--- config.mk ---
export PLATFORM = asap7
export DESIGN_NAME = fetch_unit
export DESIGN_NICKNAME = d
export VERILOG_FILES = /design/src/rtl/cpu_pkg.sv /design/src/rtl/fetch_queue.sv /design/src/rtl/fetch_unit.sv
export SDC_FILE = /design/constraint.sdc
export NUM_CORES = 1
export LEC_CHECK = 0
export BUFFER_PORTS_ARGS = -buffer_cell BUFx4_ASAP7_75t_R
export CORE_AREA = 1 1 16.8 20.1
export CORNER = TC
export DETAILED_ROUTE_END_ITERATION = 8
export DIE_AREA = 0 0 17.8 21.1
export GPL_ROUTABILITY_DRIVEN = 1
export GPL_TIMING_DRIVEN = 0
export MAX_ROUTING_LAYER = M5
export PLACE_DENSITY = 0.66
export SLEW_MARGIN = 20
export SYNTH_ARGS = -nofsm -noshare
export SYNTH_HDL_FRONTEND = slang
export SYNTH_SLANG_ARGS = --single-unit
--- constraint.sdc ---
# times in ps, capacitances in fF
create_clock -name clk -period 1166 [get_ports clk]
set_input_delay 174.9 -clock clk [delete_from_list [all_inputs] [get_ports clk]]
set_output_delay 174.9 -clock clk [all_outputs]
set_load 0.5 [all_outputs]
--- src/rtl/cpu_pkg.sv ---
// cpu_pkg: shared widths and types for the fetch stage.
//   ROM_AW / INSTR_W / PC_W : instruction ROM word-address width, instruction width, PC width
//   fetch_state_t           : fetch FSM state encoding
//   fetch_entry_t           : one queued fetch result (byte PC + instruction word)
//   word_align()            : clears the byte-offset bits of an address
package cpu_pkg;

    localparam int ROM_AW  = 6;
    localparam int INSTR_W = 32;
    localparam int PC_W    = 32;

    typedef enum logic [1:0] {
        PRIME = 2'd0,
        RUN   = 2'd1,
        IDLE  = 2'd2
    } fetch_state_t;

    typedef struct packed {
        logic [PC_W-1:0]    pc;
        logic [INSTR_W-1:0] instr;
    } fetch_entry_t;

    function automatic logic [PC_W-1:0] word_align(input logic [PC_W-1:0] addr);
        return addr & ~PC_W'(3);
    endfunction

endpackage

--- src/rtl/fetch_queue.sv ---
// fetch_queue: two-entry FIFO holding fetched (pc, instr) pairs for decode.
//   clk, rst  : clock, asynchronous active-high reset
//   flush     : synchronous clear; wins over push and pop in the same cycle
//   push      : write wdata at the tail (ignored when full without a pop)
//   pop       : advance the head (ignored when empty)
//   wdata     : entry to write
//   head      : entry at the head, held while no pop occurs
//   count     : number of valid entries
//   full      : both entries valid
//   empty     : no valid entry
module fetch_queue
    import cpu_pkg::*;
#(
    parameter  int DEPTH = 2,
    localparam int CW    = $clog2(DEPTH + 1)
) (
    input  logic          clk,
    input  logic          rst,
    input  logic          flush,
    input  logic          push,
    input  logic          pop,
    input  fetch_entry_t  wdata,
    output fetch_entry_t  head,
    output logic [CW-1:0] count,
    output logic          full,
    output logic          empty
);

    fetch_entry_t ent0_q;
    fetch_entry_t ent1_q;
    logic         vld0_q;
    logic         vld1_q;
    logic         do_pop;

    assign do_pop = pop && vld0_q;

    // Entry 0 is always the head; entry 1 shifts down on a pop so the head
    // register only changes when decode consumes it.
    always_ff @(posedge clk or posedge rst) begin
        if (rst) begin
            ent0_q <= '0;
            ent1_q <= '0;
            vld0_q <= 1'b0;
            vld1_q <= 1'b0;
        end else if (flush) begin
            vld0_q <= 1'b0;
            vld1_q <= 1'b0;
        end else begin
            case ({push, do_pop})
                2'b10: begin
                    if (!vld0_q) begin
                        ent0_q <= wdata;
                        vld0_q <= 1'b1;
                    end else if (!vld1_q) begin
                        ent1_q <= wdata;
                        vld1_q <= 1'b1;
                    end
                end
                2'b01: begin
                    // Keep the old head data when nothing shifts in, so the
                    // outputs never show the unused second slot.
                    if (vld1_q) begin
                        ent0_q <= ent1_q;
                    end
                    vld0_q <= vld1_q;
                    vld1_q <= 1'b0;
                end
                2'b11: begin
                    if (vld1_q) begin
                        ent0_q <= ent1_q;
                        ent1_q <= wdata;
                    end else begin
                        ent0_q <= wdata;
                    end
                end
                default: begin
                end
            endcase
        end
    end

    assign head  = ent0_q;
    assign count = CW'(vld0_q) + CW'(vld1_q);
    assign full  = vld1_q;
    assign empty = !vld0_q;

endmodule

--- src/rtl/fetch_unit.sv ---
// fetch_unit: instruction fetch stage. Owns the PC, addresses the 64x32
// instruction ROM (ROM samples rom_addr on the falling edge of clk) and
// queues returned words with their PC for decode.
//   clk, rst        : clock, asynchronous active-high reset
//   fetch_en        : fetch permitted
//   redirect_valid  : single-cycle redirect from execute
//   redirect_pc     : redirect target byte address (low two bits ignored)
//   rom_addr        : ROM word address, pc_q[7:2] straight from the register
//   rom_data        : ROM output word for the address sampled last falling edge
//   out_valid/ready : decode handshake on the queue head
//   out_instr       : instruction at the queue head
//   out_pc          : byte address of out_instr
//
// state | meaning
// PRIME | ROM output not trusted yet; discard one cycle, then RUN or IDLE
// RUN   | capture rom_data into the queue whenever there is room
// IDLE  | fetch disabled; PC held, returns through PRIME
module fetch_unit
    import cpu_pkg::*;
#(
    parameter logic [PC_W-1:0] RESET_PC = 32'h0000_0000,
    parameter int              QDEPTH   = 2
) (
    input  logic               clk,
    input  logic               rst,
    input  logic               fetch_en,
    input  logic               redirect_valid,
    input  logic [PC_W-1:0]    redirect_pc,
    output logic [ROM_AW-1:0]  rom_addr,
    input  logic [INSTR_W-1:0] rom_data,
    output logic               out_valid,
    input  logic               out_ready,
    output logic [INSTR_W-1:0] out_instr,
    output logic [PC_W-1:0]    out_pc
);

    localparam logic [PC_W-1:0] RESET_PC_ALIGNED = word_align(RESET_PC);
    localparam int              QCW              = $clog2(QDEPTH + 1);

    fetch_state_t    state_q;
    logic [PC_W-1:0] pc_q;

    logic            push;
    logic            pop;
    logic            q_full;
    logic            q_empty;
    logic [QCW-1:0]  q_count;
    fetch_entry_t    q_head;
    fetch_entry_t    q_wdata;
    logic            unused_q_count;

    assign pop       = out_valid && out_ready;
    // A redirect discards whatever the ROM returned this cycle.
    assign push      = (state_q == RUN) && !redirect_valid && (!q_full || pop);
    assign q_wdata   = '{pc: pc_q, instr: rom_data};

    always_ff @(posedge clk or posedge rst) begin
        if (rst) begin
            state_q <= PRIME;
            pc_q    <= RESET_PC_ALIGNED;
        end else if (redirect_valid) begin
            // The ROM reads the target on the coming falling edge, so RUN can
            // capture it directly without another discard cycle.
            pc_q    <= word_align(redirect_pc);
            state_q <= fetch_en ? RUN : IDLE;
        end else begin
            if (push) begin
                pc_q <= pc_q + PC_W'(4);
            end
            case (state_q)
                PRIME:   state_q <= fetch_en ? RUN : IDLE;
                RUN:     if (!fetch_en) state_q <= IDLE;
                IDLE:    if (fetch_en) state_q <= PRIME;
                default: state_q <= PRIME;
            endcase
        end
    end

    // Word address aliases every 256 bytes by design.
    assign rom_addr = pc_q[ROM_AW+1:2];

    fetch_queue #(
        .DEPTH (QDEPTH)
    ) u_queue (
        .clk   (clk),
        .rst   (rst),
        .flush (redirect_valid),
        .push  (push),
        .pop   (pop),
        .wdata (q_wdata),
        .head  (q_head),
        .count (q_count),
        .full  (q_full),
        .empty (q_empty)
    );

    assign unused_q_count = ^q_count;

    assign out_valid = !q_empty;
    assign out_instr = q_head.instr;
    assign out_pc    = q_head.pc;

endmodule

==> results.py, run 1 <==
metrics = {
    "critical_path": {
        "rr_worst_depth": 7,
        "crit_type": "flop to output port",
        "cp-end-kind": "output port",
        "cp.arrival_ps": 245,
        "r2r_end": "pc_q[31]",
        "critical_path.max_fanout": 6,
        "crit_required_ps": 991,
        "rr_startpoint": "pc_q[2]",
        "cp-start-kind": "flop",
        "regToRegSetupSlack_ps": 826,
    },
    "die": {
        "io_pins": 140,
        "die_h_um": 21.1,
        "coreArea_um2": 298,
        "start_util": 0.413,
        "dieWidth_um": 17.8,
        "fp-row-count": 70,
        "die-area_um2": 376,
    },
    "synth": {
        "ys_warn_count": 1,
        "synthTopCellsByCount": "162 x DFFASRHQNx1, 147 x INVx1, 82 x AO21x1",
        "ys_types": 33,
        "async_reset_ff_frac": 1.00,
        "yosysTopAreaCellShare": 0.498,
        "ys_ff_latch": 162,
        "syn_avg_cell_area_um2": 0.142,
        "synth_top_area_cell": "DFFASRHQNx1",
        "syn_area_um2": 123,
        "synthCells": 868,
        "synth.yosys.seq_area_share": 0.498,
        "synthFlopType": "DFFASRHQNx1",
        "yosys-top-cells-area": "DFFASRHQNx1 50%, AO21x1 5.8%, OA211x2 5.7%",
        "synthMostInstantiatedCell": "DFFASRHQNx1",
    },
    "sta": {
        "finalClockSkew_ps": 8.80,
        "max_slew_margin": 0.671,
        "setup_viol": 0,
        "period_minus_slack_ps": 420,
        "rsz0062_at_grt": "false",
        "hold_viol_final": 0,
        "worst_pin_slew_ps": 105,
        "max_freq_mhz": 2380,
        "slew_violations": 0,
        "fin_setup_tns_ps": 0,
        "fin_crit_sh": 0.360,
    },
    "detailed_routing": {
        "totalWireLength_mm": 2.98,
        "antenna_left": 0,
        "route.m3.wl_mm": 1.52,
        "m2_length_mm": 1.13,
        "wire_per_inst_um": 2.23,
        "drtPass1Iterations": 4,
        "drt_drc_violations_left": 0,
        "vias": 9120,
        "viasPerCell": 6.81,
        "drtIter0Drc": 187,
        "m4_length_um": 238,
    },
    "clock_network": {
        "cts.sinks": 162,
        "ctsResizeCount": 0,
        "cts_root_buf": "BUFx4",
        "htreeDepth": 4,
        "clockBufferDepth": 2,
        "insertion_delay_ps": 89,
        "cts_setup_buffers": 0,
        "hold_buffers": 0,
        "cts_tree": "built",
        "clkTransAtPathRegs_ps": 16,
        "cts_made_buffers": 17,
    },
    "global_route": {
        "grt.overflow.total": 0,
        "grtUsageTotal": 0.125,
        "grt_pass1_wl_mm": 4.61,
        "grt_max_degree": 48,
        "grt_pass1_vias": 8495,
    },
    "power": {
        "combPwrFrac": 0.244,
        "p_leak_nw": 116,
        "seq_power_share": 0.440,
        "p_clk_frac": 0.316,
        "swShare": 0.280,
        "power.switching_mw": 0.130,
        "p_int_mw": 0.335,
        "ir_worst_vdd_v": 0.000999,
        "p_per_area_mw_per_mm2": 3010,
    },
    "status": {
        "status": "complete, no violations",
    },
    "cells_and_area": {
        "n_antenna_cell": 0,
        "drive_above_1_share": 0.316,
        "fin_cells": 1340,
        "syn_to_final_growth_pct": 25.6,
        "num-nets-final": 1256,
        "final_util": 0.519,
    },
    "placed_design": {
        "hpwl_mm": 2.22,
        "dp.cells": 1308,
        "gp_congestion": 0.614,
        "port_buffers": 136,
    },
    "worst_hold_path": {
        "hold_start": "u_queue.head[33]",
        "hold_end": "u_queue.head[33]",
        "min_path_cells": 1,
        "hp-class": "flop to flop",
    },
    "run": {
        "max_cap_violations": 0,
    },
}
-- state kept, by name (all words and copies together) (netlist names) --
| register | count |
|---|---|
| u_queue.full | 1 |
| u_queue.vld0_q | 1 |
| u_queue.head | 64 |
| state_q | 2 |
| pc_q | 30 |
| u_queue.ent1_q | 64 |
-- stage by stage --
step / cell area (um2) / power, mW / worst slack (ps) / hold slack [ps]
after floorplan: 130 / 0.273 / 550 / 54.8
final: 155 / 0.465 / 746 / 56.3
after global placement: 148 / 0.321 / 394 / 56.7
after CTS: 155 / 0.468 / 747 / 57.0
after detailed placement: 150 / 0.322 / 719 / 57.4
after global routing: 155 / 0.481 / 739 / 59.3
-- per-layer routing --
metal	track usage	vias to the layer above	part of all wire
M5	0.0264	0	0.031
M6	-	0	0
M2	0.222	5097	0.38
M4	0.0218	93	0.080
M7	-	-	0
M1	-	3399	-
M3	0.200	531	0.51
-- cell type report --
type	count	area, um2
fillers	1649	143
flip-flops and latches	162	61.4
multi-input cells	487	50.0
repair buffers	139	15.2
tie cells	162	7.09
inverters	148	6.53
plain buffers	70	5.25
clock buffers	26	4.75
well taps	140	4.08
clock inverters	6	0.481
-- logic make-up (layout without fill, tap and decap cells) --
kind of cell	count (synthesis)	count (layout)	share of synthesized area
buffers and inverters	218	389	0.0953
flip-flops	162	162	0.498
XOR/XNOR	5	5	0.00651
AND/OR/NAND/NOR	213	213	0.158
AO/OA/AOI/OAI	269	269	0.241
other	1	162	0.000355
-- power by group through the flow --
stage          sequential [mW]  combinational [mW]  clock, mW
5_1_grt                  0.207               0.120      0.154
2_1_floorplan            0.207              0.0662          0
3_5_place_dp             0.208               0.114          0
4_1_cts                  0.205               0.115      0.149
3_3_place_gp             0.210               0.112          0
6_report                 0.205               0.113      0.147
-- critical path, cell delays in order (launching register included) --
cell and delay, ps:
DFFASRHQNx1 81, INVx1 30, BUFx2 25, BUFx4 22
-- cells in the final DEF (no fill, tap or decap) --
master,n
AOI22x1,1
TIEHIx1,162
OR2x2,11
BUFx10,20
OR3x2,1
AOI211x1,13
INVx4,4
BUFx6f,2
AND5x1,4
NOR3x1,4
AND2x2,18
OA22x2,1
AO21x1,82
OAI21x1,3
INVx1,146
NOR2x1,51
AND3x1,6
AO221x1,10
OA21x2,39
INVx3,3
INVx2,1
AO32x1,8
OAI22x1,2
OA211x2,60
NAND2x1,30
DFFASRHQNx1,162
AOI21x1,45
XOR2x2,1
BUFx2,71
AND4x1,5
XNOR2x2,4
BUFx24,3
OA31x2,1
BUFx4,137
BUFx8,2
OR5x1,4
OR4x1,16
OR3x1,63
AO22x1,4
-- worst max path at each step --
| stage | start | to | slack (ps) |
|---|---|---|---|
| 3_3_place_gp | rst | u_queue.head[36] | 394 |
| 4_1_cts | pc_q[2] | rom_addr[0] | 747 |
| 2_1_floorplan | rst | pc_q[10] | 550 |
| 3_5_place_dp | redirect_valid | u_queue.ent1_q[46] | 719 |
| 6_report | pc_q[2] | rom_addr[0] | 746 |
| 5_1_grt | pc_q[2] | rom_addr[0] | 739 |
Note: power is estimated with default switching activity, not from simulation.
==> run 2: changes to the inputs <==
Clock period 1166 ps to 420 ps, I/O delays scaled along.
==> results.py, run 2 (same netlist as run 1, synthesis figures left out) <==
metrics = {
    "cells_and_area": {
        "syn_to_final_growth_pct": 25.3,
        "mostFrequentLayoutCells": "162 x DFFASRHQNx1, 162 x TIEHIx1, 146 x INVx1",
        "num-nets-final": 1257,
        "drive_above_1_share": 0.316,
        "final_util": 0.518,
        "n_antenna_cell": 0,
    },
    "critical_path": {
        "crit_required_ps": 497,
        "cp.arrival_ps": 416,
        "path_cells": "OR4x1, BUFx6f, OR3x2, BUFx6f, OR4x1, OA211x2, OR3x1",
        "crit_buf_inv": 2,
        "r2r_end": "pc_q[31]",
        "cp-start-kind": "flop",
        "critical_path.max_fanout": 10,
        "crit_cells": 7,
        "crit_slowest_cell": "DFFASRHQNx1",
        "regToRegSetupSlack_ps": 81,
        "rr_startpoint": "pc_q[2]",
        "cp-startpoint": "pc_q[2]",
        "rr_worst_depth": 7,
        "crit_path_end": "pc_q[31]",
        "cp-end-kind": "flop",
        "crit_type": "flop to flop",
        "max_stage_delay_ps": 81,
        "cpLargestDelayFamily": "simple AND/OR/NAND/NOR gates",
    },
    "power": {
        "p_per_area_mw_per_mm2": 8280,
        "combPwrFrac": 0.245,
        "p_int_mw": 0.908,
        "power.switching_mw": 0.371,
        "p_leak_nw": 115,
        "ir_worst_vdd_v": 0.00274,
        "seq_power_share": 0.445,
        "p_clk_frac": 0.309,
        "swShare": 0.290,
    },
    "clock_network": {
        "clkTransAtPathRegs_ps": 16,
        "ctsResizeCount": 0,
        "clockBufferDepth": 2,
        "cts_root_buf": "BUFx4",
        "cts_tree": "built",
        "insertion_delay_ps": 86,
        "cts_setup_buffers": 0,
        "htreeDepth": 4,
        "cts.sinks": 162,
        "cts_made_buffers": 17,
    },
    "detailed_routing": {
        "viasPerCell": 6.80,
        "drtPass1Iterations": 4,
        "wire_per_inst_um": 2.19,
        "drtIter0Drc": 231,
        "totalWireLength_mm": 2.94,
        "drt_drc_violations_left": 0,
        "antenna_left": 0,
        "vias": 9114,
    },
    "sta": {
        "fin_setup_tns_ps": 0,
        "slew_violations": 0,
        "hold_viol_final": 0,
        "setup_viol": 0,
        "max_slew_margin": 0.657,
        "fin_crit_sh": 0.808,
        "setup_ws_ps": 80.7,
        "worst_pin_slew_ps": 110,
        "max_freq_mhz": 2950,
        "rsz0062_at_grt": "false",
        "period_minus_slack_ps": 339,
        "finalClockSkew_ps": 5.91,
    },
    "global_route": {
        "grt_max_degree": 61,
        "grt_pass1_wl_mm": 4.54,
        "gr-max-usage-layer": "M2",
        "m3_usage": 0.199,
        "use_m4": 0.0193,
        "grtUsageTotal": 0.124,
        "grt.overflow.total": 0,
        "grt_use_m2": 0.220,
        "grt_pass1_vias": 8337,
    },
    "run": {
        "max_cap_violations": 0,
    },
    "placed_design": {
        "port_buffers": 136,
        "gp_congestion": 0.606,
        "pre_cts_ws_ps": 87.2,
        "hpwl_mm": 2.19,
    },
    "die": {
        "coreArea_um2": 298,
        "io_pins": 140,
        "start_util": 0.413,
        "fp-row-count": 70,
        "dieWidth_um": 17.8,
        "die-area_um2": 376,
        "die_h_um": 21.1,
    },
    "worst_hold_path": {
        "hp-class": "input port to flop",
    },
    "status": {
        "status": "complete, no violations",
    },
}
==> run 2: area by class of cell <==
type	count	area, um2
Fill cell	1673	144
Sequential cell	162	61.4
Multi-Input combinational cell	487	50.0
Timing Repair Buffer	140	14.9
Tie cell	162	7.09
Inverter	148	6.56
Buffer	70	5.25
Clock buffer	22	4.17
Tap cell	140	4.08
Clock inverter	10	0.904
==> run 2: how the worst min path moves through the flow <==
stage                startpoint                 end  slack [ps]  cells after the start
2_1_floorplan  u_queue.head[32]    u_queue.head[32]          55                      1
3_3_place_gp   u_queue.head[32]    u_queue.head[32]          57                      1
3_5_place_dp   u_queue.head[33]    u_queue.head[33]          57                      1
4_1_cts             rom_data[9]   u_queue.ent1_q[9]           2                      2
5_1_grt            rom_data[17]  u_queue.ent1_q[17]           1                      2
6_report            rom_data[9]   u_queue.ent1_q[9]           6                      2
==> run 2: through the flow <==
step	std cells	hold WS (ps)	instance area [um2]	power [mW]
after global placement	1305	56.6	148	0.890
after CTS	1341	2.41	154	1.29
after detailed placement	1307	56.9	149	0.894
after floorplan	1029	54.8	130	0.755
after global routing	1341	1.03	154	1.32
final	1341	6.48	154	1.28
==> run 2: metal layers <==
layer  up-vias  wire [um]
M7           -          0
M3         530       1530
M4          93        231
M2        5090       1100
M1        3401          -
M6           0          0
M5           0         83
==> run 2: power by group through the flow <==
stage	logic, mW	clock network [mW]	registers [mW]
2_1_floorplan	0.184	0	0.572
3_3_place_gp	0.310	0	0.580
3_5_place_dp	0.315	0	0.579
4_1_cts	0.317	0.401	0.570
5_1_grt	0.333	0.412	0.574
6_report	0.314	0.396	0.569
==> run 2: worst reg2reg max path, delay by kind of cell, from the launching register on <==
family	cells	stage delay, ps
AOI/OAI and AO/OA	1	34
and+or+nand+nor	4	166
DFF	1	81
buffers and inverters	2	50
==> run 2: what timing repair did <==
item,CTS,global route
hold endpoints to repair,17,0
setup endpoints to repair,0,0
hold buffers,2,0
